This design was run with a modified .lib file in place of the original IHP SG13G2 PDK's. Gate delays, capacitances and power were changed (see the excerpt below), so these are not the results of the original IHP SG13G2. The PDK's .lef, .gds and wire RC files are unchanged.

$ cat src/rtl/pci_pkg.sv
// pci_pkg: shared definitions for the PCI target sequencer and its address decoder.
//   CMD_MEM_RD / CMD_MEM_WR : accepted bus commands (C/BE# during address phase)
//   STORAGE_WORDS           : number of words in the storage array behind this target
//   state_e                 : target sequencer states
package pci_pkg;

  localparam logic [3:0]  CMD_MEM_RD    = 4'b0110;
  localparam logic [3:0]  CMD_MEM_WR    = 4'b0111;
  localparam int unsigned STORAGE_WORDS = 3;
  localparam int unsigned COUNT_W       = 3;

  typedef enum logic [2:0] {
    StIdle,
    StDecode,
    StTurn,
    StData,
    StWait,
    StDone
  } state_e;

  function automatic logic is_valid_cmd(input logic [3:0] cmd);
    return (cmd == CMD_MEM_RD) || (cmd == CMD_MEM_WR);
  endfunction

endpackage

$ cat src/rtl/pci_target_ctrl_if.sv
// pci_target_ctrl_if: PCI pin and storage-side signals of the target sequencer.
//   PCI in   : frame_n, irdy_n, ad[31:0], cbe_n[3:0]
//   PCI out  : devsel_n, trdy_n, stop_n, ad_oe
//   Storage  : st_busy_n (in), st_f, st_addr[1:0], st_re, st_we, st_be[3:0] (out)
// Modports: master = bus initiator + storage environment, slave = the target sequencer.
interface pci_target_ctrl_if;

  logic        frame_n;
  logic        irdy_n;
  logic [31:0] ad;
  logic [3:0]  cbe_n;
  logic        st_busy_n;
  logic        devsel_n;
  logic        trdy_n;
  logic        stop_n;
  logic        ad_oe;
  logic        st_f;
  logic [1:0]  st_addr;
  logic        st_re;
  logic        st_we;
  logic [3:0]  st_be;

  modport master (
    output frame_n, irdy_n, ad, cbe_n, st_busy_n,
    input  devsel_n, trdy_n, stop_n, ad_oe, st_f, st_addr, st_re, st_we, st_be
  );

  modport slave (
    input  frame_n, irdy_n, ad, cbe_n, st_busy_n,
    output devsel_n, trdy_n, stop_n, ad_oe, st_f, st_addr, st_re, st_we, st_be
  );

endinterface

$ cat src/rtl/pci_addr_decode.sv
// pci_addr_decode: combinational address-phase decode.
//   i_ad_word[29:0] : AD[31:2] sampled during the address phase
//   o_hit           : address falls inside this target's window and names a real word
//   o_index[1:0]    : starting word index (AD[3:2])
module pci_addr_decode
  import pci_pkg::*;
#(
  parameter logic [31:0] BASE_ADDR = 32'h0000_0000
) (
  input  logic [29:0] i_ad_word,
  output logic        o_hit,
  output logic [1:0]  o_index
);

  logic w_base_match;
  logic w_word_valid;

  assign w_base_match = (i_ad_word[29:2] == BASE_ADDR[31:4]);
  // Only word indices that exist in storage are claimed (index 3 is a miss).
  assign w_word_valid = (32'(i_ad_word[1:0]) < STORAGE_WORDS);
  assign o_hit        = w_base_match && w_word_valid;
  assign o_index      = i_ad_word[1:0];

endmodule

$ cat src/rtl/pci_target_ctrl.sv
// pci_target_ctrl: PCI target sequencer in front of the three-word storage array.
//   clk, rst : system clock, asynchronous active-high reset
//   bus      : pci_target_ctrl_if.slave (PCI control lines in, DEVSEL#/TRDY#/STOP# out,
//              storage strobes out, storage ready in)
// Decodes memory read/write address phases, answers with medium DEVSEL#, inserts a
// turnaround cycle for reads, stalls on storage busy and disconnects after MAX_BURST
// data phases.
module pci_target_ctrl
  import pci_pkg::*;
#(
  parameter logic [31:0] BASE_ADDR = 32'h0000_0000,
  parameter int unsigned MAX_BURST = 6
) (
  input logic             clk,
  input logic             rst,
  pci_target_ctrl_if.slave bus
);

  localparam logic [COUNT_W-1:0] LastCount = COUNT_W'(MAX_BURST - 1);
  localparam logic [COUNT_W-1:0] CountMax  = '1;

  state_e             r_state, w_state_d;
  logic               r_frame_prev;
  logic               r_write, w_write_d;
  logic [1:0]         r_index, w_index_d;
  logic [COUNT_W-1:0] r_count, w_count_d;
  logic               r_disc, w_disc_d;

  logic r_devsel_n, w_devsel_n_d;
  logic r_trdy_n, w_trdy_n_d;
  logic r_stop_n, w_stop_n_d;
  logic r_ad_oe, w_ad_oe_d;
  logic r_st_f, w_st_f_d;

  logic       w_hit;
  logic [1:0] w_dec_index;
  logic       w_addr_phase;
  logic       w_xfer;
  logic       w_claim;

  pci_addr_decode #(
    .BASE_ADDR (BASE_ADDR)
  ) u_addr_decode (
    .i_ad_word (bus.ad[31:2]),
    .o_hit     (w_hit),
    .o_index   (w_dec_index)
  );

  // Address phase is the first edge with FRAME# low; r_frame_prev resets low so a FRAME#
  // already asserted when reset is released is never mistaken for a new address phase.
  assign w_addr_phase = !bus.frame_n && r_frame_prev;
  assign w_claim      = w_addr_phase && w_hit && is_valid_cmd(bus.cbe_n);
  assign w_xfer       = (r_state == StData) && !r_trdy_n && !bus.irdy_n;

  always_comb begin
    w_state_d = r_state;
    w_write_d = r_write;
    w_index_d = r_index;
    w_count_d = r_count;
    w_disc_d  = r_disc;

    unique case (r_state)
      StIdle: begin
        w_count_d = '0;
        w_disc_d  = 1'b0;
        if (w_claim) begin
          w_state_d = StDecode;
          w_write_d = (bus.cbe_n == CMD_MEM_WR);
          w_index_d = w_dec_index;
        end
      end
      StDecode: w_state_d = r_write ? StData : StTurn;
      StTurn:   w_state_d = StData;
      StData: begin
        if (r_disc) begin
          // Disconnect without data: hold STOP# until the master drops FRAME#.
          if (bus.frame_n) w_state_d = StDone;
        end else if (w_xfer) begin
          w_count_d = (r_count == CountMax) ? r_count : r_count + 1'b1;
          // A completing last phase wins over a storage stall.
          if (bus.frame_n) begin
            w_state_d = StDone;
          end else if (r_count == LastCount) begin
            w_disc_d = 1'b1;
          end else if (!bus.st_busy_n) begin
            w_state_d = StWait;
          end
        end else if (bus.frame_n && bus.irdy_n) begin
          w_state_d = StDone;
        end else if (!bus.st_busy_n) begin
          w_state_d = StWait;
        end
      end
      StWait: begin
        if (bus.frame_n && bus.irdy_n) begin
          w_state_d = StDone;
        end else if (bus.st_busy_n) begin
          w_state_d = StData;
        end
      end
      StDone:  w_state_d = StIdle;
      default: w_state_d = StIdle;
    endcase
  end

  // Pin outputs are decoded from the next state so they leave flops directly.
  always_comb begin
    w_devsel_n_d = 1'b1;
    w_st_f_d     = 1'b1;
    w_trdy_n_d   = 1'b1;
    w_stop_n_d   = 1'b1;
    w_ad_oe_d    = 1'b0;
    if ((w_state_d == StDecode) || (w_state_d == StTurn) ||
        (w_state_d == StData) || (w_state_d == StWait)) begin
      w_devsel_n_d = 1'b0;
      w_st_f_d     = 1'b0;
    end
    if (w_state_d == StData) begin
      w_trdy_n_d = w_disc_d;
      w_stop_n_d = !w_disc_d;
    end
    if (!w_write_d && ((w_state_d == StTurn) || (w_state_d == StData) ||
                       (w_state_d == StWait))) begin
      w_ad_oe_d = 1'b1;
    end
  end

  always_ff @(posedge clk or posedge rst) begin
    if (rst) begin
      r_state      <= StIdle;
      r_frame_prev <= 1'b0;
      r_write      <= 1'b0;
      r_index      <= 2'd0;
      r_count      <= '0;
      r_disc       <= 1'b0;
      r_devsel_n   <= 1'b1;
      r_trdy_n     <= 1'b1;
      r_stop_n     <= 1'b1;
      r_ad_oe      <= 1'b0;
      r_st_f       <= 1'b1;
    end else begin
      r_state      <= w_state_d;
      r_frame_prev <= bus.frame_n;
      r_write      <= w_write_d;
      r_index      <= w_index_d;
      r_count      <= w_count_d;
      r_disc       <= w_disc_d;
      r_devsel_n   <= w_devsel_n_d;
      r_trdy_n     <= w_trdy_n_d;
      r_stop_n     <= w_stop_n_d;
      r_ad_oe      <= w_ad_oe_d;
      r_st_f       <= w_st_f_d;
    end
  end

  assign bus.devsel_n = r_devsel_n;
  assign bus.trdy_n   = r_trdy_n;
  assign bus.stop_n   = r_stop_n;
  assign bus.ad_oe    = r_ad_oe;
  assign bus.st_f     = r_st_f;
  assign bus.st_addr  = r_index;

  // Strobes qualify the registered TRDY# with this cycle's IRDY# so storage captures on
  // the same edge the PCI data phase completes.
  assign bus.st_we = w_xfer && r_write;
  assign bus.st_re = w_xfer && !r_write;
  assign bus.st_be = w_xfer ? ~bus.cbe_n : 4'b0000;

endmodule

$ cat src/flat_wrapper.sv
// flat-port wrapper written by rule: the top's interface ports become plain ports
module pci_target_ctrl_flat import pci_pkg::*;
#(
  parameter logic [31:0] BASE_ADDR = 32'h0000_0000,
  parameter int unsigned MAX_BURST = 6
)
  (clk, rst, bus_frame_n, bus_irdy_n, bus_ad, bus_cbe_n, bus_st_busy_n, bus_devsel_n, bus_trdy_n, bus_stop_n, bus_ad_oe, bus_st_f, bus_st_addr, bus_st_re, bus_st_we, bus_st_be);
  pci_target_ctrl_if bus_i ();
  input logic clk;
  input logic rst;
  input wire logic [$bits(bus_i.frame_n)-1:0] bus_frame_n;
  input wire logic [$bits(bus_i.irdy_n)-1:0] bus_irdy_n;
  input wire logic [$bits(bus_i.ad)-1:0] bus_ad;
  input wire logic [$bits(bus_i.cbe_n)-1:0] bus_cbe_n;
  input wire logic [$bits(bus_i.st_busy_n)-1:0] bus_st_busy_n;
  output wire logic [$bits(bus_i.devsel_n)-1:0] bus_devsel_n;
  output wire logic [$bits(bus_i.trdy_n)-1:0] bus_trdy_n;
  output wire logic [$bits(bus_i.stop_n)-1:0] bus_stop_n;
  output wire logic [$bits(bus_i.ad_oe)-1:0] bus_ad_oe;
  output wire logic [$bits(bus_i.st_f)-1:0] bus_st_f;
  output wire logic [$bits(bus_i.st_addr)-1:0] bus_st_addr;
  output wire logic [$bits(bus_i.st_re)-1:0] bus_st_re;
  output wire logic [$bits(bus_i.st_we)-1:0] bus_st_we;
  output wire logic [$bits(bus_i.st_be)-1:0] bus_st_be;
  assign bus_i.frame_n = bus_frame_n;
  assign bus_i.irdy_n = bus_irdy_n;
  assign bus_i.ad = bus_ad;
  assign bus_i.cbe_n = bus_cbe_n;
  assign bus_i.st_busy_n = bus_st_busy_n;
  assign bus_devsel_n = bus_i.devsel_n;
  assign bus_trdy_n = bus_i.trdy_n;
  assign bus_stop_n = bus_i.stop_n;
  assign bus_ad_oe = bus_i.ad_oe;
  assign bus_st_f = bus_i.st_f;
  assign bus_st_addr = bus_i.st_addr;
  assign bus_st_re = bus_i.st_re;
  assign bus_st_we = bus_i.st_we;
  assign bus_st_be = bus_i.st_be;
  pci_target_ctrl #(.BASE_ADDR(BASE_ADDR), .MAX_BURST(MAX_BURST)) u_core (.clk(clk), .rst(rst), .bus(bus_i));
endmodule
$ cat config.mk
export PLATFORM = ihp-sg13g2
export DESIGN_NAME = pci_target_ctrl_flat
export DESIGN_NICKNAME = d
export VERILOG_FILES = /design/src/rtl/pci_pkg.sv /design/src/rtl/pci_target_ctrl_if.sv /design/src/rtl/pci_addr_decode.sv /design/src/rtl/pci_target_ctrl.sv /design/src/flat_wrapper.sv
export SDC_FILE = /design/constraint.sdc
export NUM_CORES = 1
export LEC_CHECK = 0
export BUFFER_PORTS_ARGS = -buffer_cell sg13g2_buf_2
export CAP_MARGIN = 20
export CELL_PAD_IN_SITES_DETAIL_PLACEMENT = 0
export CELL_PAD_IN_SITES_GLOBAL_PLACEMENT = 2
export CORE_MARGIN = 24
export CORE_UTILIZATION = 27
export CTS_BUF_LIST = sg13g2_buf_16
export CTS_CLUSTER_DIAMETER = 30
export DETAILED_ROUTE_END_ITERATION = 8
export LIB_FILES = /design/modified/sg13g2_stdcell_typ_1p20V_25C.lib
export PLACE_DENSITY_LB_ADDON = 0.1
export SYNTH_ARGS = -nofsm -noshare
export SYNTH_HDL_FRONTEND = slang
export SYNTH_SLANG_ARGS = --single-unit
$ cat constraint.sdc
create_clock -name clk -period 2.98 [get_ports clk]
set_clock_uncertainty 0.1 [all_clocks]
set_input_delay 0.596 -clock clk [delete_from_list [all_inputs] [get_ports clk]]
set_output_delay 0.596 -clock clk [all_outputs]
set_load 0.05 [all_outputs]
$ cat ihp-sg13g2_excerpts/config.mk
# Excerpt of ihp-sg13g2/config.mk
# The design's config.mk overrides what is set with ?=.
export DONT_USE_CELLS += \
sg13g2_lgcp_1 \
sg13g2_sighold \
sg13g2_slgcp_1 \
sg13g2_dfrbp_2
export MIN_ROUTING_LAYER    ?= Metal2
export MAX_ROUTING_LAYER    ?= Metal5
$ cat ihp-sg13g2_excerpts/tech.lef
# Excerpt of ihp-sg13g2/lef/sg13g2_tech.lef
LAYER Metal1
  TYPE ROUTING ;
  DIRECTION HORIZONTAL ;
  PITCH 0.42 ;
  WIDTH 0.16 ;
END Metal1
LAYER Metal2
  TYPE ROUTING ;
  DIRECTION VERTICAL ;
  PITCH 0.48 ;
  WIDTH 0.20 ;
END Metal2
LAYER Metal3
  TYPE ROUTING ;
  DIRECTION HORIZONTAL ;
  PITCH 0.42 ;
  WIDTH 0.20 ;
END Metal3
LAYER Metal4
  TYPE ROUTING ;
  DIRECTION VERTICAL ;
  PITCH 0.48 ;
  WIDTH 0.20 ;
END Metal4
LAYER Metal5
  TYPE ROUTING ;
  DIRECTION HORIZONTAL ;
  PITCH 0.42 ;
  WIDTH 0.20 ;
END Metal5
# Excerpt of ihp-sg13g2/lef/sg13g2_stdcell.lef
SITE CoreSite
  CLASS CORE ;
  SIZE 0.48 BY 3.78 ;
END CoreSite
$ cat ihp-sg13g2_excerpts/setRC.tcl
# Excerpt of ihp-sg13g2/setRC.tcl
# kohm/um and pF/um, for estimates until the routed wires are extracted.
set_layer_rc -layer Metal2 -resistance 2.53519E-03 -capacitance 1.69121E-04
set_layer_rc -layer Metal3 -resistance 1.54329E-03 -capacitance 1.82832E-04
set_layer_rc -layer Metal4 -resistance 6.31424E-04 -capacitance 1.66454E-04
set_layer_rc -layer Metal5 -resistance 6.84051E-04 -capacitance 8.57431E-05
set_wire_rc -signal -resistance 2.07259E-03 -capacitance 1.73072E-04
set_wire_rc -clock -resistance 2.48603E-03 -capacitance 1.44812E-04
$ cat ihp-sg13g2_excerpts/modified/cells.lib
/* modified .lib: these are not the original PDK's values */
/* Excerpt of the modified library that the flow read. It holds, for a selection of cell families,
   the type with the most total area after synthesis of run 1. It also covers part of the worst
   setup path after synthesis of run 1. Some of that path's arcs have their delay table, with only
   the index points near the path's slews and loads. Where several tables fit an arc's edges, the
   slowest sets its delay; tables that set no delay on this path are left out. The other tables are
   samples, cut to their first index points. Everything else is left out. */
/* /design/modified/sg13g2_stdcell_typ_1p20V_25C.lib (modified) */
library (sg13g2_stdcell_typ_1p20V_25C) {
  delay_model : table_lookup;
  capacitive_load_unit (1,pf);
  leakage_power_unit : "1pW";
  time_unit : "1ns";
  voltage_unit : "1V";
  input_threshold_pct_fall : 50;
  input_threshold_pct_rise : 50;
  nom_voltage : 1.2;
  output_threshold_pct_fall : 50;
  output_threshold_pct_rise : 50;
  slew_lower_threshold_pct_fall : 20;
  slew_lower_threshold_pct_rise : 20;
  slew_upper_threshold_pct_fall : 80;
  slew_upper_threshold_pct_rise : 80;
  power_lut_template (POWER_7x7ds1) {
    variable_1 : input_transition_time;
    variable_2 : total_output_net_capacitance;
  }
  lu_table_template (TIMING_DELAY_7x7ds1) {
    variable_1 : input_net_transition;
    variable_2 : total_output_net_capacitance;
  }
  power_lut_template (passive_POWER_7x1ds1) {
    variable_1 : input_transition_time;
  }
  cell (sg13g2_a221oi_1) {
    area : 14.5152;
    cell_leakage_power : 195.741;
    pin (Y) {
      direction : "output";
      function : "!((A1*A2)+(B1*B2)+C1)";
      timing () {
        related_pin : "B2";
        timing_sense : negative_unate;
        timing_type : combinational;
        when : "(A1 * !A2 * B1 * !C1)";
        cell_rise (TIMING_DELAY_7x7ds1) {
          index_1 ("0.0186, 0.0966");
          index_2 ("0.001, 0.0234, 0.039");
          values ( \
            "0.207158, 0.592317, 0.857215", \
            "0.262995, 0.651549, 0.91709" \
          );
        }
      }
    }
    pin (A1) {
      direction : "input";
      capacitance : 0.00281822;
      rise_capacitance : 0.00279419;
      fall_capacitance : 0.00284226;
    }
    pin (A2) {
      direction : "input";
      capacitance : 0.00285235;
      rise_capacitance : 0.00289822;
      fall_capacitance : 0.00280648;
    }
    pin (B1) {
      direction : "input";
      capacitance : 0.0027783;
      rise_capacitance : 0.0027704;
      fall_capacitance : 0.00278621;
    }
    pin (B2) {
      direction : "input";
      capacitance : 0.00286956;
      rise_capacitance : 0.00293099;
      fall_capacitance : 0.00280814;
    }
    pin (C1) {
      direction : "input";
      capacitance : 0.0027131;
      rise_capacitance : 0.0027867;
      fall_capacitance : 0.00263951;
    }
  }
  cell (sg13g2_and2_1) {
    area : 9.072;
    cell_leakage_power : 203.663;
    pin (X) {
      direction : "output";
      function : "(A*B)";
      timing () {
        related_pin : "B";
        timing_sense : positive_unate;
        timing_type : combinational;
        cell_rise (TIMING_DELAY_7x7ds1) {
          index_1 ("0.0966, 0.174, 0.3294");
          index_2 ("0.001, 0.0234");
          values ( \
            "0.194404, 0.327401", \
            "0.234663, 0.369948", \
            "0.292734, 0.43284" \
          );
        }
      }
    }
    pin (A) {
      direction : "input";
      capacitance : 0.00223745;
      rise_capacitance : 0.00223905;
      fall_capacitance : 0.00223585;
    }
    pin (B) {
      direction : "input";
      capacitance : 0.00223179;
      rise_capacitance : 0.00227876;
      fall_capacitance : 0.00218481;
    }
  }
  cell (sg13g2_and4_1) {
    area : 14.5152;
    pin (X) {
      direction : "output";
      function : "(A*B*C*D)";
      timing () {
        related_pin : "D";
        timing_sense : positive_unate;
        timing_type : combinational;
        cell_rise (TIMING_DELAY_7x7ds1) {
          index_1 ("0.0966, 0.174, 0.3294");
          index_2 ("0.001, 0.0234");
          values ( \
            "0.320152, 0.47912", \
            "0.359361, 0.520326", \
            "0.41964, 0.585784" \
          );
        }
      }
    }
    pin (A) {
      direction : "input";
      capacitance : 0.0020854;
      rise_capacitance : 0.00207363;
      fall_capacitance : 0.00209716;
    }
    pin (B) {
      direction : "input";
      capacitance : 0.0021963;
      rise_capacitance : 0.00222663;
      fall_capacitance : 0.00216595;
    }
    pin (C) {
      direction : "input";
      capacitance : 0.00219225;
      rise_capacitance : 0.00223077;
      fall_capacitance : 0.00215372;
    }
    pin (D) {
      direction : "input";
      capacitance : 0.00219925;
      rise_capacitance : 0.00224609;
      fall_capacitance : 0.00215241;
    }
  }
  cell (sg13g2_buf_1) {
    area : 7.2576;
    cell_leakage_power : 156.65;
    pin (X) {
      direction : "output";
      function : "A";
    }
    pin (A) {
      direction : "input";
      capacitance : 0.0028066;
      rise_capacitance : 0.00284299;
      fall_capacitance : 0.00277022;
    }
  }
  cell (sg13g2_buf_4) {
    area : 14.5152;
    pin (X) {
      direction : "output";
      function : "A";
      timing () {
        related_pin : "A";
        timing_sense : positive_unate;
        timing_type : combinational;
        cell_fall (TIMING_DELAY_7x7ds1) {
          index_1 ("0.0186, 0.0966, 0.174, 0.3294");
          index_2 ("0.001, 0.0936");
          values ( \
            "0.0955402, 0.193768", \
            "0.152763, 0.252534", \
            "0.190523, 0.293486", \
            "0.244255, 0.35463" \
          );
        }
      }
    }
    pin (A) {
      direction : "input";
      capacitance : 0.00459067;
      rise_capacitance : 0.00478541;
      fall_capacitance : 0.00439594;
    }
  }
  cell (sg13g2_dfrbpq_1) {
    area : 48.9888;
    cell_leakage_power : 750.459;
    pin (Q) {
      direction : "output";
      function : "IQ";
      timing () {
        related_pin : "CLK";
        timing_sense : non_unate;
        timing_type : rising_edge;
        cell_rise (TIMING_DELAY_7x7ds1) {
          index_1 ("0.0186, 0.0966");
          index_2 ("0.001, 0.0234, 0.039");
          values ( \
            "0.24541, 0.347843, 0.415849", \
            "0.304396, 0.407732, 0.47592" \
          );
        }
      }
    }
    pin (CLK) {
      direction : "input";
      capacitance : 0.00301895;
      rise_capacitance : 0.00323659;
      fall_capacitance : 0.00276504;
      internal_power () {
        rise_power (passive_POWER_7x1ds1) {
          index_1 ("0.0186, 0.0966");
          values ( \
            "0.00916884, 0.00884821" \
          );
        }
      }
    }
    pin (D) {
      direction : "input";
      capacitance : 0.00154739;
      rise_capacitance : 0.00153639;
      fall_capacitance : 0.00155839;
    }
    pin (RESET_B) {
      direction : "input";
      capacitance : 0.00554446;
      rise_capacitance : 0.00555528;
      fall_capacitance : 0.00553543;
    }
    ff (IQ,IQN) {
      clear : "RESET_B'";
      clocked_on : "CLK";
      next_state : "D";
    }
  }
  cell (sg13g2_inv_1) {
    area : 5.4432;
    cell_leakage_power : 54.1828;
    pin (Y) {
      direction : "output";
      function : "!(A)";
      timing () {
        related_pin : "A";
        timing_sense : negative_unate;
        timing_type : combinational;
        cell_rise (TIMING_DELAY_7x7ds1) {
          index_1 ("0.0186, 0.0966");
          index_2 ("0.001, 0.0234");
          values ( \
            "0.0263228, 0.108668", \
            "0.0509868, 0.163045" \
          );
        }
      }
    }
    pin (A) {
      direction : "input";
      capacitance : 0.00367034;
      rise_capacitance : 0.00373658;
      fall_capacitance : 0.00360411;
    }
  }
  cell (sg13g2_mux2_2) {
    area : 19.9584;
    cell_leakage_power : 497.96;
    pin (X) {
      direction : "output";
      function : "(!S*A0)+(S*A1)";
      timing () {
        related_pin : "A0";
        timing_sense : positive_unate;
        timing_type : combinational;
        cell_rise (TIMING_DELAY_7x7ds1) {
          index_1 ("0.0186, 0.0966");
          index_2 ("0.001, 0.0468");
          values ( \
            "0.107114, 0.199637", \
            "0.15195, 0.245006" \
          );
        }
      }
    }
    pin (A0) {
      direction : "input";
      capacitance : 0.00321561;
      rise_capacitance : 0.0032614;
      fall_capacitance : 0.00316982;
    }
    pin (A1) {
      direction : "input";
      capacitance : 0.00333531;
      rise_capacitance : 0.00338126;
      fall_capacitance : 0.00328937;
    }
    pin (S) {
      direction : "input";
      capacitance : 0.00584893;
      rise_capacitance : 0.00590278;
      fall_capacitance : 0.00579507;
    }
  }
  cell (sg13g2_nand2_1) {
    area : 7.2576;
    cell_leakage_power : 80.4331;
    pin (Y) {
      direction : "output";
      function : "!(A*B)";
    }
    pin (A) {
      direction : "input";
      capacitance : 0.00245304;
      rise_capacitance : 0.00248849;
      fall_capacitance : 0.00241759;
    }
    pin (B) {
      direction : "input";
      capacitance : 0.0025314;
      rise_capacitance : 0.00263163;
      fall_capacitance : 0.00243117;
    }
  }
  cell (sg13g2_nand4_1) {
    area : 10.8864;
    pin (Y) {
      direction : "output";
      function : "!(A*B*C*D)";
      timing () {
        related_pin : "A";
        timing_sense : negative_unate;
        timing_type : combinational;
        cell_fall (TIMING_DELAY_7x7ds1) {
          index_1 ("0.0186, 0.0966");
          index_2 ("0.001, 0.0234");
          values ( \
            "0.0857133, 0.354315", \
            "0.124926, 0.404251" \
          );
        }
      }
    }
    pin (A) {
      direction : "input";
      capacitance : 0.00244038;
      rise_capacitance : 0.0024671;
      fall_capacitance : 0.00241364;
    }
    pin (B) {
      direction : "input";
      capacitance : 0.00255879;
      rise_capacitance : 0.00264093;
      fall_capacitance : 0.00247664;
    }
    pin (C) {
      direction : "input";
      capacitance : 0.00257471;
      rise_capacitance : 0.00266766;
      fall_capacitance : 0.00248176;
    }
    pin (D) {
      direction : "input";
      capacitance : 0.00254944;
      rise_capacitance : 0.00265308;
      fall_capacitance : 0.00244581;
    }
  }
  cell (sg13g2_nor2_1) {
    area : 7.2576;
    cell_leakage_power : 91.2159;
    pin (Y) {
      direction : "output";
      function : "!(A+B)";
      internal_power () {
        related_pin : "B";
        rise_power (POWER_7x7ds1) {
          index_1 ("0.0186, 0.0966");
          index_2 ("0.001, 0.0234, 0.039");
          values ( \
            "0.00191086, 0.00226826, 0.00227041", \
            "0.0018395, 0.00205158, 0.00208197" \
          );
        }
      }
    }
    pin (A) {
      direction : "input";
      capacitance : 0.00352719;
      rise_capacitance : 0.00349413;
      fall_capacitance : 0.00356025;
    }
    pin (B) {
      direction : "input";
      capacitance : 0.00338611;
      rise_capacitance : 0.00347161;
      fall_capacitance : 0.00330059;
    }
  }
  cell (sg13g2_nor4_2) {
    area : 21.7728;
    pin (Y) {
      direction : "output";
      function : "!(A+B+C+D)";
      timing () {
        related_pin : "D";
        timing_sense : negative_unate;
        timing_type : combinational;
        cell_rise (TIMING_DELAY_7x7ds1) {
          index_1 ("0.0966, 0.174, 0.3294");
          index_2 ("0.001, 0.0468");
          values ( \
            "0.147979, 0.625058", \
            "0.178541, 0.67175", \
            "0.221289, 0.770167" \
          );
        }
      }
    }
    pin (A) {
      direction : "input";
      capacitance : 0.0066803;
      rise_capacitance : 0.00660313;
      fall_capacitance : 0.00675746;
    }
    pin (B) {
      direction : "input";
      capacitance : 0.00663191;
      rise_capacitance : 0.00661178;
      fall_capacitance : 0.00665202;
    }
    pin (C) {
      direction : "input";
      capacitance : 0.00657959;
      rise_capacitance : 0.00661217;
      fall_capacitance : 0.00654701;
    }
    pin (D) {
      direction : "input";
      capacitance : 0.00641941;
      rise_capacitance : 0.00663367;
      fall_capacitance : 0.00620514;
    }
  }
  cell (sg13g2_o21ai_1) {
    area : 9.072;
    cell_leakage_power : 97.5128;
    pin (Y) {
      direction : "output";
      function : "!((A1+A2)*B1)";
      timing () {
        related_pin : "A1";
        timing_sense : negative_unate;
        timing_type : combinational;
        cell_rise (TIMING_DELAY_7x7ds1) {
          index_1 ("0.0186, 0.0966");
          index_2 ("0.001, 0.0234, 0.039");
          values ( \
            "0.102267, 0.342149, 0.506406", \
            "0.145883, 0.391729, 0.556418" \
          );
        }
      }
      internal_power () {
        related_pin : "B1";
        rise_power (POWER_7x7ds1) {
          index_1 ("0.0186, 0.0966, 0.174");
          index_2 ("0.001, 0.0234, 0.039");
          values ( \
            "0.000949377, 0.00123727, 0.001233", \
            "0.000863401, 0.00110496, 0.00112681", \
            "0.000946523, 0.00102387, 0.00110031" \
          );
        }
      }
    }
    pin (A1) {
      direction : "input";
      capacitance : 0.00377614;
      rise_capacitance : 0.00387988;
      fall_capacitance : 0.00367239;
    }
    pin (A2) {
      direction : "input";
      capacitance : 0.00374147;
      rise_capacitance : 0.00395084;
      fall_capacitance : 0.0035321;
    }
    pin (B1) {
      direction : "input";
      capacitance : 0.00359479;
      rise_capacitance : 0.00369557;
      fall_capacitance : 0.003494;
    }
  }
  cell (sg13g2_or2_1) {
    area : 9.072;
    cell_leakage_power : 106.852;
    pin (X) {
      direction : "output";
      function : "(A+B)";
    }
    pin (A) {
      direction : "input";
      capacitance : 0.00320937;
      rise_capacitance : 0.00319709;
      fall_capacitance : 0.00322165;
    }
    pin (B) {
      direction : "input";
      capacitance : 0.00298626;
      rise_capacitance : 0.00305365;
      fall_capacitance : 0.00291885;
    }
  }
  cell (sg13g2_or4_1) {
    area : 14.5152;
    pin (X) {
      direction : "output";
      function : "(A+B+C+D)";
      timing () {
        related_pin : "A";
        timing_sense : positive_unate;
        timing_type : combinational;
        cell_fall (TIMING_DELAY_7x7ds1) {
          index_1 ("0.0186, 0.0966");
          index_2 ("0.001, 0.0234");
          values ( \
            "0.363334, 0.532919", \
            "0.414394, 0.583939" \
          );
        }
      }
    }
    pin (A) {
      direction : "input";
      capacitance : 0.00336421;
      rise_capacitance : 0.00338133;
      fall_capacitance : 0.00334708;
    }
    pin (B) {
      direction : "input";
      capacitance : 0.0032463;
      rise_capacitance : 0.00329193;
      fall_capacitance : 0.00320068;
    }
    pin (C) {
      direction : "input";
      capacitance : 0.00320371;
      rise_capacitance : 0.00326998;
      fall_capacitance : 0.00313745;
    }
    pin (D) {
      direction : "input";
      capacitance : 0.00309698;
      rise_capacitance : 0.00323254;
      fall_capacitance : 0.00296141;
    }
  }
}
Results with the modified .lib:
* Word-level counts from Yosys, hierarchy flattened *
Index checks and enable logic that the tools add are counted.

operators by class
  div/mod/pow operators = 0
  $lt $le $gt $ge = 1
  reductions and logical operators = 27
  equality and inequality tests = 15
  mux-type cells = 28
  add/sub/neg operators = 1
  shift-type cells = 0
  $mul = 0
  bitwise logic cells = 1

operator list
  operator                                             number
  2-to-1 mux 3 bit                                     13
  zero test 28 bit                                     1
  one-hot mux 3 bit (5 select lines)                   1
  equality test 3 x 2 -> 1 bit, second input constant  4
  equality test 3 bit, second input constant           4
  2-to-1 mux 1 bit                                     11
  logical AND 1 bit                                    10
  equality test 4 x 3 -> 1 bit, second input constant  2
  equality test 3 x 1 -> 1 bit, second input constant  2
  zero test 1 bit                                      6
  logical OR 1 bit                                     6
  one-hot mux 3 bit (2 select lines)                   1
  2-to-1 mux 4 bit                                     1
  != test 2 bit, second input constant                 2
  NOT 4 bit                                            1
  AND reduction 4 bit                                  1
  adder 3 x 1 -> 3 bit, second input constant          1
  zero test 3 bit                                      1
  less-than comparator 2 bit, second input constant    1
  != test 2 x 1 -> 1 bit, second input constant        1
  one-hot mux 1 bit (2 select lines)                   1
  AND reduction 2 bit                                  1
  nonzero test 2 bit                                   1

word-level totals
  logic and storage cells = 83
  bits in latches = 0
  bits in read-only memories = 0
  memory bits (writable) = 0
  register bits after elaboration = 15
  output and inout bits = 13
  memories = 0
  input port bits = 41

* Longest topological paths before layout *
Gate-level depths: netlist of run 1.

  word-level depth = 11
  mapped depth = 8
  mapped depth without buffers = 6

* Hierarchy *
From an unflattened synthesis of run 1, not the netlist that was laid out.

second synthesis, totals
  cell total of the unflattened synthesis = 112
  area, all modules = 1712.8 µm²

modules (own cells, without submodules)
  module           area each (µm²)  cells each  seq. area each (µm²)  instances
  pci_target_ctrl  1520.5           99          734.8                 1
  pci_addr_decode  192.3            13          0.0                   1

* Least setup slack after synthesis of run 1 *
OpenSTA, ideal clock, no wires.

  path kind = input port to flip-flop
  start = input bus_ad[8]
  end = register u_core.r_stop_n, in the netlist u_core.bus.stop_n
  buffers on the path = 1
  slack = 226 ps
  data arrival time = 2456 ps
  setup time = 198 ps
  data required time = 2682 ps
  stages on the path = 7
  path through = or4_1 -> nor4_2 -> and4_1 -> nand4_1 -> buf_4 -> a221oi_1 -> and2_1

on the way
  cells in the longest elaborated chain, start to end = 8

RTL lines
  what                                line                    text
  start, declared                     flat_wrapper.sv:13      input wire logic [$bits(bus_i.ad)-1:0] bus_ad;
  zero test 28 bit                    pci_addr_decode.sv:18   assign w_base_match = (i_ad_word[29:2] == BASE_ADDR[31:4]);
  logical AND 1 bit                   pci_addr_decode.sv:21   assign o_hit = w_base_match && w_word_valid;
  logical AND 1 bit (2 in series)     pci_target_ctrl.sv:52   assign w_claim = w_addr_phase && w_hit && is_valid_cmd(bus.cbe_n);
  2-to-1 mux 3 bit                    pci_target_ctrl.sv:66   if (w_claim) begin
  one-hot mux 3 bit (5 select lines)  pci_target_ctrl.sv:62   unique case (r_state)
  equality test 3 x 2 -> 1 bit        pci_target_ctrl.sv:118  if (w_state_d == StData) begin
  2-to-1 mux 1 bit                    pci_target_ctrl.sv:118
  end signal, assigned                pci_target_ctrl.sv:150  r_stop_n <= w_stop_n_d;
  end, declared                       pci_target_ctrl.sv:31   logic r_stop_n, w_stop_n_d;

Every way passes these cells.
A chain may end at the register's enable or synchronous reset.

* Worst setup path after layout of run 1 *
  start = input bus_ad[8]
  end = register u_core.r_trdy_n, in the netlist u_core.bus.trdy_n

on the way
  cells in the longest elaborated chain, start to end = 8

RTL lines
  what                                line                    text
  zero test 28 bit                    pci_addr_decode.sv:18
  logical AND 1 bit                   pci_addr_decode.sv:21
  logical AND 1 bit (2 in series)     pci_target_ctrl.sv:52
  2-to-1 mux 3 bit                    pci_target_ctrl.sv:66
  one-hot mux 3 bit (5 select lines)  pci_target_ctrl.sv:62
  equality test 3 x 2 -> 1 bit        pci_target_ctrl.sv:118
  2-to-1 mux 1 bit                    pci_target_ctrl.sv:118
  end signal, assigned                pci_target_ctrl.sv:149  r_trdy_n <= w_trdy_n_d;
  end, declared                       pci_target_ctrl.sv:30   logic r_trdy_n, w_trdy_n_d;

Every way passes these cells.

* Cells and area after synthesis of run 1, for the excerpt's cell types *
instances and area
  cell type         number  total area (µm²)
  dfrbpq_1          15      734.8
  nor2_1            12      87.1
  o21ai_1           9       81.6
  nand2_1           10      72.6
  inv_1             13      70.8
  mux2_2            3       59.9
  and2_1            6       54.4
  a221oi_1          3       43.5
  nor4_2            2       43.5
  or2_1             4       36.3
  or4_1             2       29.0
  and4_1            1       14.5
  buf_1             2       14.5
  buf_4             1       14.5
  nand4_1           1       10.9
  other types (11)  29      292.0
  total             113     1660.1

* Slew, load and delay along the worst setup path after synthesis of run 1 *
OpenSTA, ideal clock, no wires.

start of the path
  path kind = input port to flip-flop
  input arrival = 0.5960 ns

arcs
  cell type  arc    transitions  input slew (ns)  load capacitance (pF)  cell delay (ns)  arrival at the output (ns)
  or4_1      A->X   fall->fall   0.0000           0.0062                 0.3906           0.9866
  nor4_2     D->Y   fall->rise   0.1020           0.0022                 0.1631           1.1497
  and4_1     D->X   rise->rise   0.1547           0.0025                 0.3601           1.5098
  nand4_1    A->Y   rise->fall   0.0759           0.0044                 0.1564           1.6662
  buf_4      A->X   fall->fall   0.1573           0.0286                 0.2129           1.8791
  a221oi_1   B2->Y  fall->rise   0.0632           0.0049                 0.3072           2.1863
  and2_1     B->X   rise->rise   0.2584           0.0015                 0.2695           2.4558

end of the path
  data arrival time = 2.4558 ns
  data required time = 2.6818 ns
  slack = 0.2260 ns

Results with the modified .lib:
==> flow_metrics.tcl, run 1 <==
set metrics [dict create \
    hpwlAfterDp_um 3920 \
    number_of_buffers_created_by_cts 5 \
    hold_slack_ps 402 \
    mappedNetlistNets 154 \
    antenna_cells_inserted 0 \
    gates_resized_cts_repair 0 \
    insertion_delay_ps 220 \
    grt_pass1_wl_um 6670 \
    worstSetupPathType "in2reg" \
    rows 20 \
    finalWirelength_um 4480 \
    fill_cells 383 \
    cellPowerDensity_nw_per_um2 338 \
    final_nets 216 \
    drt_pass1_iterations 4 \
    syn-cell-area_um2 1660 \
    slew_headroom 0.836 \
    pwr-share-clk 0.386 \
    design.core.area_um2 5910 \
    drt-vias-per-instance 5.41 \
    clk_transition_reported_paths_ps 30 \
    power.switching_w 0.000236 \
    post_synthesis_average_cell_area_um2 14.7 \
    post-route-worst-setup-slack_ps 207 \
    synth.top_cells.by_area "dfrbpq_1 (44%), nor2_1 (5.2%), o21ai_1 (4.9%)" \
    maxCapViolCount 0 \
    drc 0 \
    ir_worst_vdd_uv 1850 \
    ys_seq_area_frac 0.443 \
    dieHeight_um 126 \
    yosys_warnings 1 \
    sw_frac_of_total 0.294 \
    post_layout_utilization_of_the_core 0.402 \
    cts_tree "built" \
    route.detailed.wl_per_inst_um 25.8 \
    worst-slew-pin-transition_ps 411 \
    dr.first_iter.drc_count 25 \
    period_share 0.930 \
    outcome "finished, final reports clean" \
    kind_of_capture_point_of_the_worst_setup_path "register" \
    groute.usage.overall 0.0397 \
    routabilityCongestion 0.534 \
    most_common_cell_after_layout_fill_and_taps_aside "buf_2" \
    initial_utilization 0.281 \
    critPathArrivalTime_ps 2670 \
    drv_fanout 0 \
    cts-hold-fix-buffers 0 \
    grt_antenna_before_repair 0 \
    gr-total-overflow 0 \
    ant_nets 0 \
    cellInternalPower_w 0.000567 \
    start_kind "input pin" \
    floorplan.tapcells 0 \
    synthCells 113 \
    grt_start_max_net_pins 9 \
    die_width_um 126 \
    io_pins 54 \
    dp_worst_setup_slack_ps -107 \
    clk_root_buffer_cell "buf_16" \
    combinationalPowerShare 0.246 \
    maxSlewViolCount 0 \
    first_global_vias 1013 \
    hold_class "reg2reg" \
    synth_seq_cells 15 \
    floorplan.die_area_um2 16000 \
    synth_top_area_frac 0.443 \
    max_clk_rate_ghz 0.361 \
    clock_path_buffers 2 \
    finalHoldViolations 0 \
    cts_h_tree_depth 2 \
    cts_setup_buffers 0 \
    final-setup-viol-count 0 \
    final.min_clock_period_ps 2770 \
    post-synth-top-area-cell "dfrbpq_1" \
    r2r_slack_ps 550 \
    post_route_cells_drive_above_1_share 0.351 \
    route.vias.total 942 \
    power.share.sequential 0.368 \
    timing.critical_path.required_ps 2870 \
    critical_path.max_fanout 2 \
    grt_setup_unrepaired "false" \
    power.leakage_nw 322 \
    synthDistinctLibCells 26 \
    clock_sink_count 15 \
    mostFrequentLayoutCells "buf_2 (51), dfrbpq_1 (15), inv_1 (14)" \
    synthesis_to_finish_area_growth_pct 43.1 \
    port_buffers 51 \
]
power by group through the flow:
| stage | clock network (W) | registers (W) | logic, W |
|---|---|---|---|
| floorplan | 0 | 0.000303 | 0.000120 |
| global placement | 0 | 0.000298 | 0.000198 |
| detailed placement | 0 | 0.000298 | 0.000199 |
| CTS | 0.000314 | 0.000296 | 0.000200 |
| global route | 0.000324 | 0.000299 | 0.000218 |
| finish | 0.000310 | 0.000296 | 0.000197 |
sequential cells by signal (all words and copies together) (netlist names):
register and flops:
u_core.bus.ad_oe 1, u_core.bus.devsel_n 1, u_core.bus.st_addr 2, u_core.bus.stop_n 1, u_core.bus.trdy_n 1, u_core.r_count 3, u_core.r_disc 1, u_core.r_frame_prev 1
u_core.r_state 3, u_core.r_write 1
path summary, 6_finish.rpt:
check                                             startpoint                           endpoint  depth (start not counted)
max                                                bus_ad[8]        u_core.bus.trdy_n$_DFF_PP1_                          7
min                        u_core.bus.st_addr[1]$_DFFE_PP0P_  u_core.bus.st_addr[1]$_DFFE_PP0P_                          1
max reg2reg                          u_core.r_disc$_DFF_PP0_        u_core.bus.trdy_n$_DFF_PP1_                          6
min reg2reg                u_core.bus.st_addr[1]$_DFFE_PP0P_  u_core.bus.st_addr[1]$_DFFE_PP0P_                          1
max in group asynchronous                                rst      u_core.r_count[1]$_DFFE_PP0P_                          3
min in group asynchronous                                rst        u_core.r_state[2]$_DFF_PP0_                          2
synth_stat cells, drive strengths merged:
cell type	instances
or2	4
a221oi	3
nand2b	5
a21o	1
mux2	3
nor4	8
nand2	10
nor3	2
a21oi	4
and4	1
buf	4
and2	6
inv	13
or4	2
or3	1
nand4	1
dfrbpq	15
nand3b	2
nor2b	1
nand3	4
o21ai	9
nor2	12
a22oi	2
routing by layer:
layer	routed length, um	vias up	GRT usage
Metal4	39	0	0
Metal1	-	528	-
Metal5	0	-	0
Metal3	1850	2	0.0596
Metal2	2590	412	0.105
critical path, stage by stage:
cell and delay, ps:
buf_2 90, or4_1 420, nor4_2 190, and4_1 390, nand4_1 250, a221oi_1 430
nor2b_1 300
stage by stage:
stage                     total power (W)  setup TNS (ps)  instance area [um^2]  instances
after floorplan                  0.000423               0                  1660        113
after global placement           0.000496            -153                  2140        168
after detailed placement         0.000497            -193                  2140        168
after CTS                        0.000810               0                  2380        174
after global routing             0.000841               0                  2380        174
final                            0.000802               0                  2380        174
kinds of logic after synthesis:
kind of cell	count (synthesis)	share of synthesized area
flops	15	0.443
mux	3	0.0361
simple gates	59	0.338
buf+inv	17	0.0656
compound gates	19	0.118
layout make-up:
type | count | area, um^2 | share of cell area
flip-flops and latches | 15 | 735 | 0.309
clock inverters | 1 | 5.44 | 0.00229
inverters | 13 | 70.8 | 0.0298
clock buffers | 5 | 227 | 0.0955
repair buffers | 59 | 521 | 0.219
multi-input cells | 81 | 816 | 0.344
(Power assumes the default switching activity.)
==> run 2: changes to the inputs <==
--- a/config.mk
+++ b/config.mk
@@ -15,7 +15,7 @@
 export CTS_CLUSTER_DIAMETER = 30
 export DETAILED_ROUTE_END_ITERATION = 8
 export LIB_FILES = /design/modified/sg13g2_stdcell_typ_1p20V_25C.lib
-export PLACE_DENSITY_LB_ADDON = 0.1
+export PLACE_DENSITY_LB_ADDON = 0.2
 export SYNTH_ARGS = -nofsm -noshare
 export SYNTH_HDL_FRONTEND = slang
 export SYNTH_SLANG_ARGS = --single-unit
Results with the modified .lib:
==> run 2 against run 1 <==
First-iteration DRC count rose by 100%. Setup slack better by 73 ps. Wire length is 1.3% higher. Register-to-register slack got worse by 80 ps. Largest power group unchanged. Maximum frequency up 2.7%.
==> flow_metrics.tcl, run 2 (synthesized netlist as in run 1, its figures left out) <==
set metrics [dict create \
    outcome "finished, final reports clean" \
    clock_sink_count 15 \
    fill_cells 388 \
    worstSetupPathType "in2reg" \
    critPathArrivalTime_ps 2620 \
    maxCapViolCount 0 \
    hpwlAfterDp_um 3910 \
    timing.critical_path.required_ps 2900 \
    initial_utilization 0.281 \
    ant_nets 0 \
    hold_slack_ps 400 \
    worstReg2RegStart "u_core.r_state[2]$_DFF_PP0_" \
    clk_transition_reported_paths_ps 30 \
    drt_pass1_iterations 4 \
    rows 20 \
    timing.critical_path.from "bus_ad[8]" \
    hp-start "u_core.bus.st_addr[0]$_DFFE_PP0P_" \
    crit_path_top_delay_cell "or4_1" \
    mostFrequentLayoutCells "buf_2 (51), dfrbpq_1 (15), inv_1 (14)" \
    final.min_clock_period_ps 2700 \
    synthesis_to_finish_area_growth_pct 42.6 \
    post_route_cells_drive_above_1_share 0.360 \
    cellPowerDensity_nw_per_um2 340 \
    cts-hold-fix-buffers 0 \
    io_pins 54 \
    most_common_cell_after_layout_fill_and_taps_aside "buf_2" \
    groute.usage.overall 0.0403 \
    clock_path_buffers 2 \
    insertion_delay_ps 220 \
    number_of_buffers_created_by_cts 5 \
    routabilityCongestion 0.515 \
    floorplan.tapcells 0 \
    antenna_cells_inserted 0 \
    worst-slew-pin-transition_ps 467 \
    cts_h_tree_depth 2 \
    final_nets 214 \
    finalHoldViolations 0 \
    hold_class "reg2reg" \
    finalWirelength_um 4540 \
    die_width_um 126 \
    port_buffers 51 \
    drc 0 \
    ir_worst_vdd_uv 1850 \
    worst_path_largest_cell_delay_ps 420 \
    grt_setup_unrepaired "false" \
    max_clk_rate_ghz 0.370 \
    final-setup-viol-count 0 \
    clk_root_buffer_cell "buf_16" \
    maxSlewViolCount 0 \
    design.core.area_um2 5910 \
    start_kind "input pin" \
    grt_antenna_before_repair 0 \
    cts_tree "built" \
    drv_fanout 0 \
    gr-total-overflow 0 \
    first_global_vias 996 \
    period_share 0.906 \
    grt_start_max_net_pins 9 \
    critical_path.max_fanout 2 \
    drt-vias-per-instance 5.26 \
    floorplan.die_area_um2 16000 \
    dr.first_iter.drc_count 51 \
    grt_pass1_wl_um 6850 \
    power.leakage_nw 318 \
    kind_of_capture_point_of_the_worst_setup_path "register" \
    setup_total_negative_slack_ps 0 \
    slew_headroom 0.814 \
    dieHeight_um 126 \
    path_cells "buf_2, or4_1, nor4_2, and4_1, nand4_1, a221oi_1, and2_1" \
    route.vias.total 905 \
    route.detailed.wl_per_inst_um 26.4 \
]
-- run 2: changes by cell type in the layout (fill, tap and decap cells not counted) --
cell,before,now
buf_1,8,5
buf_4,0,1
-- run 2: stage by stage --
step                power (W)  cell area (um^2)  worst slack (ps)  cells   util
floorplan            0.000423              1660               226    113      -
global placement     0.000496              2140             -48.5    166  0.361
detailed placement   0.000497              2140             -28.4    166  0.361
CTS                  0.000813              2370               205    172  0.400
global route         0.000848              2370              8.40    172  0.400
finish               0.000804              2370               280    172  0.400
-- run 2: final cells by class --
class / count / area (um^2) / area share
multi-input cells: 81 / 816 / 0.345
repair buffers: 57 / 513 / 0.217
clock buffers: 5 / 227 / 0.0958
clock inverters: 1 / 5.44 / 0.00230
flip-flops and latches: 15 / 735 / 0.310
inverters: 13 / 70.8 / 0.0299
-- run 2: final timing paths --
path                                                          end  slack, ps  depth (start not counted)
worst max register to register        u_core.bus.stop_n$_DFF_PP1_        470                          5
worst min-delay path            u_core.bus.st_addr[0]$_DFFE_PP0P_        400                          1
worst min register to register  u_core.bus.st_addr[0]$_DFFE_PP0P_        400                          1
max in group asynchronous           u_core.r_count[0]$_DFFE_PP0P_       1380                          3
min in group asynchronous              u_core.bus.ad_oe$_DFF_PP0_        880                          2
worst max-delay path                  u_core.bus.stop_n$_DFF_PP1_        280                          7
-- run 2: power by group --
group          switching [W]  total (W)  internal [W]
sequential         0.0000209   0.000296      0.000275
clock              0.0000848   0.000312      0.000227
combinational       0.000131   0.000196     0.0000648
-- run 2: routing by layer --
layer   global-route usage  vias to the layer above  wire (um)
Metal4                   0                        0         25
Metal1                   -                      523          -
Metal2               0.112                      375       2840
Metal3              0.0557                        7       1670
Metal5                   0                        -          0
-- run 2: what timing repair did --
item                       4_1_cts  5_1_grt
setup endpoints to repair        0        1
setup buffers                    0        0
gates resized for setup          0        0
-- run 2: critical path: cells and delay by family --
kind | cells | cell delay, ps
and+or+nand+nor | 5 | 1540
AOI/OAI and AO/OA | 1 | 390
buffers and inverters | 1 | 90
==> run 3: changes to the inputs <==
==> constraint.sdc (replaced) <==
create_clock -name clk -period 2.98 [get_ports clk]
set_clock_uncertainty 0.1 [all_clocks]
set_input_delay 0.149 -clock clk [delete_from_list [all_inputs] [get_ports clk]]
set_output_delay 0.149 -clock clk [all_outputs]
set_load 0.05 [all_outputs]
Results with the modified .lib:
==> run 3 against run 2 <==
Critical path depth shrank 1. Maximum frequency rose by 8.2%. Total power about the same. Wire length increased by 1.8%. Global-route usage rose by 0.14 points. Clock power barely moved. Clock-buffer cell count is the same. Final cell count stayed put. Die area unchanged. Register-to-register slack about the same. Sequential cell count did not move.
==> flow_metrics.tcl, run 3 (synthesized netlist as in run 1, its figures left out) <==
set metrics [dict create \
    initial_utilization 0.281 \
    r2r_slack_ps 480 \
    clock_path_buffers 2 \
    drt_pass1_iterations 4 \
    setup_total_negative_slack_ps 0 \
    route.detailed.wl_per_inst_um 26.9 \
    rows 20 \
    clk_transition_reported_paths_ps 30 \
    gates_resized_cts_repair 0 \
    grt_antenna_before_repair 0 \
    floorplan.tapcells 0 \
    final-setup-viol-count 0 \
    power.leakage_nw 320 \
    dieHeight_um 126 \
    timing.critical_path.required_ps 2890 \
    maxSlewViolCount 0 \
    route.vias.total 944 \
    number_of_buffers_created_by_cts 5 \
    floorplan.die_area_um2 16000 \
    gr-total-overflow 0 \
    worst-r2r-cell-count 6 \
    post-route-worst-setup-slack_ps 485 \
    mostFrequentLayoutCells "buf_2 (51), dfrbpq_1 (15), inv_1 (14)" \
    finalWirelength_um 4620 \
    cts_setup_buffers 0 \
    post_layout_utilization_of_the_core 0.399 \
    ant_nets 0 \
    grt_start_max_net_pins 9 \
    routabilityCongestion 0.516 \
    first_global_vias 1034 \
    critPathArrivalTime_ps 2410 \
    worst-slew-pin-transition_ps 479 \
    drv_fanout 0 \
    kind_of_capture_point_of_the_worst_setup_path "register" \
    groute.usage.overall 0.0417 \
    design.core.area_um2 5910 \
    period_share 0.837 \
    grt_setup_unrepaired "false" \
    final.min_clock_period_ps 2500 \
    hold_class "in2reg" \
    slew_headroom 0.809 \
    dp_worst_setup_slack_ps 390 \
    ir_worst_vdd_uv 930 \
    worstSetupPathType "reg2reg" \
    outcome "finished, final reports clean" \
    start_kind "register" \
    cts_tree "built" \
    cellPowerDensity_nw_per_um2 341 \
    hpwlAfterDp_um 3920 \
    io_pins 54 \
    final_nets 214 \
    finalHoldViolations 0 \
    die_width_um 126 \
    hold-path-cell-count 1 \
    insertion_delay_ps 220 \
    clock_sink_count 15 \
    cts-hold-fix-buffers 0 \
    fill_cells 388 \
    grt_pass1_wl_um 6890 \
    clk_root_buffer_cell "buf_16" \
    drt-vias-per-instance 5.49 \
    most_common_cell_after_layout_fill_and_taps_aside "buf_2" \
    drc 0 \
    maxCapViolCount 0 \
    cts_h_tree_depth 2 \
    critical_path.max_fanout 8 \
    synthesis_to_finish_area_growth_pct 42.2 \
    port_buffers 51 \
    max_clk_rate_ghz 0.401 \
    antenna_cells_inserted 0 \
    post_route_cells_drive_above_1_share 0.355 \
    dr.first_iter.drc_count 31 \
]
## run 3: changes by cell type in the layout (fill, tap and decap cells not counted)
| cell | before | now |
|---|---|---|
| buf_4 | 1 | 0 |
| buf_1 | 5 | 6 |
## run 3: final timing paths
| path | to | from |
|---|---|---|
| setup reg to reg | u_core.bus.stop_n$_DFF_PP1_ | u_core.r_disc$_DFF_PP0_ |
| setup / recovery | u_core.bus.stop_n$_DFF_PP1_ | u_core.r_disc$_DFF_PP0_ |
| min in group asynchronous | u_core.bus.devsel_n$_DFF_PP1_ | rst |
| hold reg to reg | u_core.bus.st_addr[0]$_DFFE_PP0P_ | u_core.bus.st_addr[0]$_DFFE_PP0P_ |
| hold / removal | u_core.r_frame_prev$_DFF_PP0_ | bus_frame_n |
| max in group asynchronous | u_core.r_count[0]$_DFFE_PP0P_ | rst |
## run 3: where the power goes
group	switching, W	total, W	internal [W]
logic	0.000134	0.000198	0.0000642
registers	0.0000198	0.000295	0.000275
clock network	0.0000843	0.000311	0.000227
## run 3: area by class of cell
cell class / instances / area [um^2] / area share
inverter: 13 / 70.8 / 0.0300
timing repair buffer: 57 / 506 / 0.214
clock buffer: 5 / 227 / 0.0961
clock inverter: 1 / 5.44 / 0.00231
sequential: 15 / 735 / 0.311
multi-input combinational: 81 / 816 / 0.346
## run 3: per-layer routing
metal	GRT usage	wire, um	vias to the layer above
Metal3	0.0584	1690	6
Metal5	0	0	-
Metal2	0.115	2870	419
Metal1	-	-	519
Metal4	0.000294	61	0
## run 3: worst max-delay path, cell delays in order (launching register included)
cell      delay [ps]
dfrbpq_1         430
nor2_1           200
and2_1           210
a221oi_1         330
a221oi_1         290
a221oi_1         410
and2_1           320
## run 3: metrics by stage
step                      cell area [um^2]  total power (W)  cells  hold WS (ps)
after floorplan                       1660         0.000423    113          99.6
after global placement                2130         0.000497    166           326
after detailed placement              2130         0.000496    166           320
after CTS                             2360         0.000810    172          72.0
after global routing                  2360         0.000849    172          83.8
final                                 2360         0.000804    172          79.1
